File: config.mk
export PLATFORM = ihp-sg13g2
export DESIGN_NAME = coef_server
export DESIGN_NICKNAME = d
export VERILOG_FILES = /design/src/rtl/coef_server.sv
export SDC_FILE = /design/constraint.sdc
export NUM_CORES = 2
export LEC_CHECK = 0
export ABC_AREA = 1
export BUFFER_PORTS_ARGS = -buffer_cell sg13g2_buf_2
export CAP_MARGIN = 40
export CORE_MARGIN = 25
export CORE_UTILIZATION = 25
export CTS_CLUSTER_SIZE = 4
export DETAILED_ROUTE_END_ITERATION = 16
export GPL_TIMING_DRIVEN = 0
export PLACE_DENSITY_LB_ADDON = 0.05
export SLEW_MARGIN = 40
export SYNTH_ARGS = -nofsm -noshare
export SYNTH_HDL_FRONTEND = slang
export SYNTH_SLANG_ARGS = --single-unit
File: constraint.sdc
create_clock -name clock -period 1.8 [get_ports clock]
set_input_delay 0.09 -clock clock [delete_from_list [all_inputs] [get_ports clock]]
set_output_delay 0.09 -clock clock [all_outputs]
set_load 0.02 [all_outputs]
File: src/rtl/coef_server.sv
// Double-banked coefficient store: the filter reads the active bank while a new bank
// loads into the shadow. Optional load checksum enabled by macro COEF_CHECKSUM_EN.
`timescale 1ns/1ps
module coef_server #(
  parameter int NCOEF = 65,
  parameter int DW    = 18,
  parameter int AW    = 7
) (
  input  logic          clock,
  input  logic          reset,
  input  logic [AW-1:0] coefaddress,
  output logic [DW-1:0] coefdata,
  input  logic          loadstart,
  input  logic [DW-1:0] loaddata,
  input  logic          loadvalid,
  output logic          loadready,
  input  logic          coefhold,
  output logic          loaddone,
  output logic          loaderr,
  output logic          activebank
);

  localparam int            CW      = (NCOEF > 1) ? $clog2(NCOEF) : 1;
  localparam logic [CW-1:0] LAST    = CW'(NCOEF - 1);
  localparam logic [AW:0]   NCOEF_A = (AW + 1)'(NCOEF);

`ifdef COEF_CHECKSUM_EN
  typedef enum logic [1:0] {IDLE, LOAD, CHECK, PENDING} state_t;
`else
  typedef enum logic [1:0] {IDLE, LOAD, PENDING} state_t;
`endif

  state_t          state_q;
  logic [CW-1:0]   cnt_q;
  logic [1:0]      valid_q;
  logic            activebank_q;
  logic            loadready_q;
  logic            loaddone_q;
  logic [DW-1:0]   coefdata_q;
  logic [DW-1:0]   mem_q [2][NCOEF];
  logic            shadow_sel;
  logic            wr_en;
`ifdef COEF_CHECKSUM_EN
  logic [DW-1:0]   sum_q;
  logic            loaderr_q;
`endif

  // The swap lands one edge after loaddone rises, so during that cycle the bank
  // becoming shadow is still the one flagged active.
  assign shadow_sel = loaddone_q ? activebank_q : ~activebank_q;
  assign wr_en      = (state_q == LOAD) && loadvalid && !loadstart;

  always_ff @(posedge clock or posedge reset) begin
    if (reset) begin
      state_q      <= IDLE;
      cnt_q        <= '0;
      valid_q      <= 2'b00;
      activebank_q <= 1'b0;
      loadready_q  <= 1'b0;
      loaddone_q   <= 1'b0;
`ifdef COEF_CHECKSUM_EN
      sum_q        <= '0;
      loaderr_q    <= 1'b0;
`endif
    end else begin
      loaddone_q <= 1'b0;
      if (loaddone_q) begin
        activebank_q           <= ~activebank_q;
        valid_q[~activebank_q] <= 1'b1;
      end
      case (state_q)
        IDLE: begin
          if (loadstart) begin
            state_q             <= LOAD;
            cnt_q               <= '0;
            loadready_q         <= 1'b1;
            valid_q[shadow_sel] <= 1'b0;
`ifdef COEF_CHECKSUM_EN
            sum_q               <= '0;
            loaderr_q           <= 1'b0;
`endif
          end
        end
        LOAD: begin
          if (loadstart) begin
            cnt_q <= '0;
`ifdef COEF_CHECKSUM_EN
            sum_q <= '0;
`endif
          end else if (loadvalid) begin
`ifdef COEF_CHECKSUM_EN
            sum_q <= sum_q + loaddata;
`endif
            if (cnt_q == LAST) begin
`ifdef COEF_CHECKSUM_EN
              state_q     <= CHECK;
`else
              state_q     <= PENDING;
              loadready_q <= 1'b0;
`endif
            end else begin
              cnt_q <= cnt_q + 1'b1;
            end
          end
        end
`ifdef COEF_CHECKSUM_EN
        CHECK: begin
          if (loadvalid) begin
            loadready_q <= 1'b0;
            if (loaddata == sum_q) begin
              state_q <= PENDING;
            end else begin
              loaderr_q <= 1'b1;
              state_q   <= IDLE;
            end
          end
        end
`endif
        PENDING: begin
          if (!coefhold) begin
            loaddone_q <= 1'b1;
            state_q    <= IDLE;
          end
        end
        default: begin
          state_q     <= IDLE;
          loadready_q <= 1'b0;
        end
      endcase
    end
  end

  // Coefficient storage is deliberately left unreset; valid bits gate reads.
  always_ff @(posedge clock) begin
    if (wr_en) begin
      mem_q[~activebank_q][cnt_q] <= loaddata;
    end
  end

  always_ff @(posedge clock or posedge reset) begin
    if (reset) begin
      coefdata_q <= '0;
    end else if (({1'b0, coefaddress} < NCOEF_A) && valid_q[activebank_q]) begin
      coefdata_q <= mem_q[activebank_q][coefaddress];
    end else begin
      coefdata_q <= '0;
    end
  end

  assign coefdata   = coefdata_q;
  assign loadready  = loadready_q;
  assign loaddone   = loaddone_q;
  assign activebank = activebank_q;
`ifdef COEF_CHECKSUM_EN
  assign loaderr    = loaderr_q;
`else
  assign loaderr    = 1'b0;
`endif

endmodule

==> results.yml <==
setup_path:
  reg2reg_slack_ns: -1.72
  crit_path_end: "coefdata[15]$_DFF_PP0_"
  cp_data_required_time_ns: 2.27
  critPathArrivalTime_ns: 4.52
  critical_path.reg2reg.endpoint: "coefdata[15]$_DFF_PP0_"
  critical_path_maximum_fanout: 8
  r2r.worst_path.cells: 19
  worstSetupStartpointType: "primary input"
  crit_type: "primary input to flop"
  critical_path_source: "coefaddress[0]"
  r2r-start: "activebank$_DFFE_PP0P_"
  worstSetupEndpointType: "flop"
run_status:
  outcome: "finished with violations"
  violations: "max-fanout violations, negative setup slack"
floorplan:
  nWellTaps: 0
  start_util_pct: 25.06
  rows: 247
  floorplan.io_pins: 52
  die_width_um: 985.2
  core_mm2: 0.8726
  area_enclosed_by_the_die_boundary_mm2: 0.9706
  die_h_um: 985.2
logic_synthesis:
  yosys_register_bits: 2372
  seq_area_frac_synth_pct: 53.15
  synth_flop_cell: "sg13g2_dfrbpq_1"
  post_synth_num_cell_types: 33
  synth_warnings: 1
  synth.cell_area_mm2: 0.2186
  post_synth.cell_area_avg_um2: 16.36
  post_synth_inst_count: 13360
pwr:
  power.ir.vdd_worst_mv: 38.28
  p_total_w: 0.1840
  power.density_cell_area_mw_per_mm2: 594.6
  leakagePower_nw: 37510
cts:
  clk_pin_slew_ns: 0.02
  cts_root_buffer: "sg13g2_buf_16"
  cts_max_path_buffers: 5
  cts_htree_levels: 7
  cts-buffers-inserted: 790
  tritoncts: "built"
  cts_sinks: 2372
  worst_skew_pair.late_latency_ns: 0.64
layout:
  layout.cells.most_common_list: "2739 x sg13g2_o21ai_1, 2694 x sg13g2_nand2_1, 2371 x sg13g2_dfrbpq_1"
  multi_input_gate_area_in_the_final_layout_mm2: 0.08014
  final_nets: 18540
  finalInstanceArea_mm2: 0.3094
  area_delta_synth_final_pct: 41.52
  seqCellArea_mm2: 0.1162
  post_route_cells_drive_above_1_share_pct: 17.21
  layout_commonest_cell: "sg13g2_o21ai_1"
  nFillCells: 56140
timing:
  final_clock_period_utilization_by_the_worst_path_pct: 224.9
  finalMaxSlewViolations: 0
  final.setup_skew_ns: 0.04126
  final.setup.tns_ns: -2003.52
  maxClockFrequency_mhz: 247.1
  slew_headroom_pct: 66.24
  hold_viol: 0
  tightest_slew_ns: 0.8466
  timing.final.ws_setup_ns: -2.247
  timing.final.setup_violations: 2365
  grt_setup_unrepaired: "true"
  post_layout_min_period_ns: 4.047
  fanout_violations: 19
detailed_routing:
  metal3_wirelength_mm: 759.6
  route.detailed.vias_per_inst: 7.461
  wl_per_cell_um: 91.49
  drc_errors: 0
  antenna_left: 0
  routed_wl_mm: 1726
  wl_metal2_mm: 611.1
  drt-initial-drc-count: 26350
  drtPass1Iterations: 7
  route.vias.total: 140800
  wl_metal4_mm: 249.8
placed_design:
  setup_slack_after_placement_ns: -3.639
  gp_congestion: 0.6333
  io_buffers: 43
  dp.final_hpwl_mm: 1477
  dpl_cell_area_mm2: 0.2562
global_routing:
  track_usage_pct: 22.12
  gr-total-overflow: 0
  grt_pass1_vias: 117400
  initial_antenna_violation_count: 311
  pin_count_of_the_biggest_net_entering_global_routing: 17
  grt_first_pass_wirelength_mm: 1992
flow_run:
  drv_cap: 0
min_path:
  holdPathStages: 6
  hold_class: "primary input to flop"
  worst_hold_startpoint: "loaddata[0]"
==> through the flow <==
step / hold WS [ns] / util (%) / std cells
after floorplan: 0.1481 / - / 15700
after global placement: 0.2530 / 27.05 / 15740
after detailed placement: 0.2431 / 29.36 / 17460
after CTS: 0.004265 / 34.44 / 18410
after global routing: 0.007191 / 35.33 / 18650
final: 0.2542 / 35.46 / 18870
==> state kept, by name, indices dropped and copies added (netlist names) <==
signal      count
activebank      1
mem_q        2340
state_q         2
valid_q         2
cnt_q           7
coefdata       18
loadready       1
loaddone        1
==> report_power, final <==
group	total [W]	switching, W	internal (W)
Clock	0.0944	0.0269	0.0674
Sequential	0.0731	0.000429	0.0727
Combinational	0.0165	0.0125	0.00400
Total	0.184	0.0398	0.144
==> synthesized netlist by cell type, drive strengths merged (2+ instances only) <==
cell	instances	area, um^2
nor2b	182	1651
dfrbpq	2372	116200
nor4	2	32.66
inv	444	2471
nor3	90	860.0
nor2	367	2693
o21ai	2739	24850
a21o	2	25.40
a21oi	752	6822
nand3b	110	1397
buf	1318	20790
nand2	2895	21420
a221oi	2	29.03
nand4	2	21.77
nand3	981	8900
a22oi	2	21.70
mux2	51	925.3
nand2b	1047	9498
==> cell families (layout without fill, tap and decap cells) <==
| kind of cell | Yosys count | count (layout) | synth area share, % |
|---|---|---|---|
| compound gates | 3497 | 3497 | 14.52 |
| xor+xnor | 1 | 1 | 0.006639 |
| buf+inv | 1762 | 4614 | 10.64 |
| flops | 2372 | 2372 | 53.15 |
| mux | 51 | 51 | 0.4232 |
| other cells | 2 | 2654 | 0.006639 |
| simple gates | 5677 | 5677 | 21.26 |
==> worst max-delay path, cell delays in order <==
cell,delay [ns]
sg13g2_buf_8,0.06
sg13g2_buf_8,0.09
sg13g2_buf_1,0.16
sg13g2_buf_8,0.17
sg13g2_buf_4,0.19
sg13g2_buf_2,0.29
sg13g2_buf_4,0.28
sg13g2_buf_1,0.57
sg13g2_buf_4,0.36
sg13g2_buf_1,0.54
sg13g2_buf_8,0.29
sg13g2_nand3_1,0.10
sg13g2_nand3_1,0.24
sg13g2_a21oi_2,0.28
sg13g2_nor2_1,0.09
sg13g2_nand3_1,0.20
sg13g2_nand3_1,0.32
sg13g2_a21oi_2,0.12
==> area by class of cell <==
class	count	share of cell area (%)
tie cells	2341	5.491
flip-flops and latches	2372	37.55
plain buffers	1308	7.581
inverters	444	0.8080
multi-input cells	9226	25.90
diodes	313	0.5506
repair buffers	2025	9.847
clock buffers	837	12.27
==> metal layers <==
metal	track usage (%)	vias to the layer above	share of wire, %
Metal5	4.027	-	6.1
Metal4	7.265	3149	14
Metal3	36.54	14190	44
Metal1	-	54580	-
Metal2	41.20	68850	35
==> worst min-delay path by stage <==
stage                              end  slack (ns)
2_1_floorplan       loaddone$_DFF_PP0_        0.15
3_3_place_gp        loaddone$_DFF_PP0_        0.25
3_5_place_dp        loaddone$_DFF_PP0_        0.24
4_1_cts        mem_q[1][957]$_DFFE_PP_       0.004
5_1_grt          coefdata[8]$_DFF_PP0_       0.007
6_report       mem_q[1][720]$_DFFE_PP_        0.25
==> repair_timing <==
action	in CTS	in global routing
endpoints found under the hold margin	91	10
gates resized for setup	733	654
setup endpoints to repair	2361	2365
pin swaps	98	143
setup buffers	84	137
hold buffers	27	4
No activity file was read; power rests on OpenSTA's default activity.
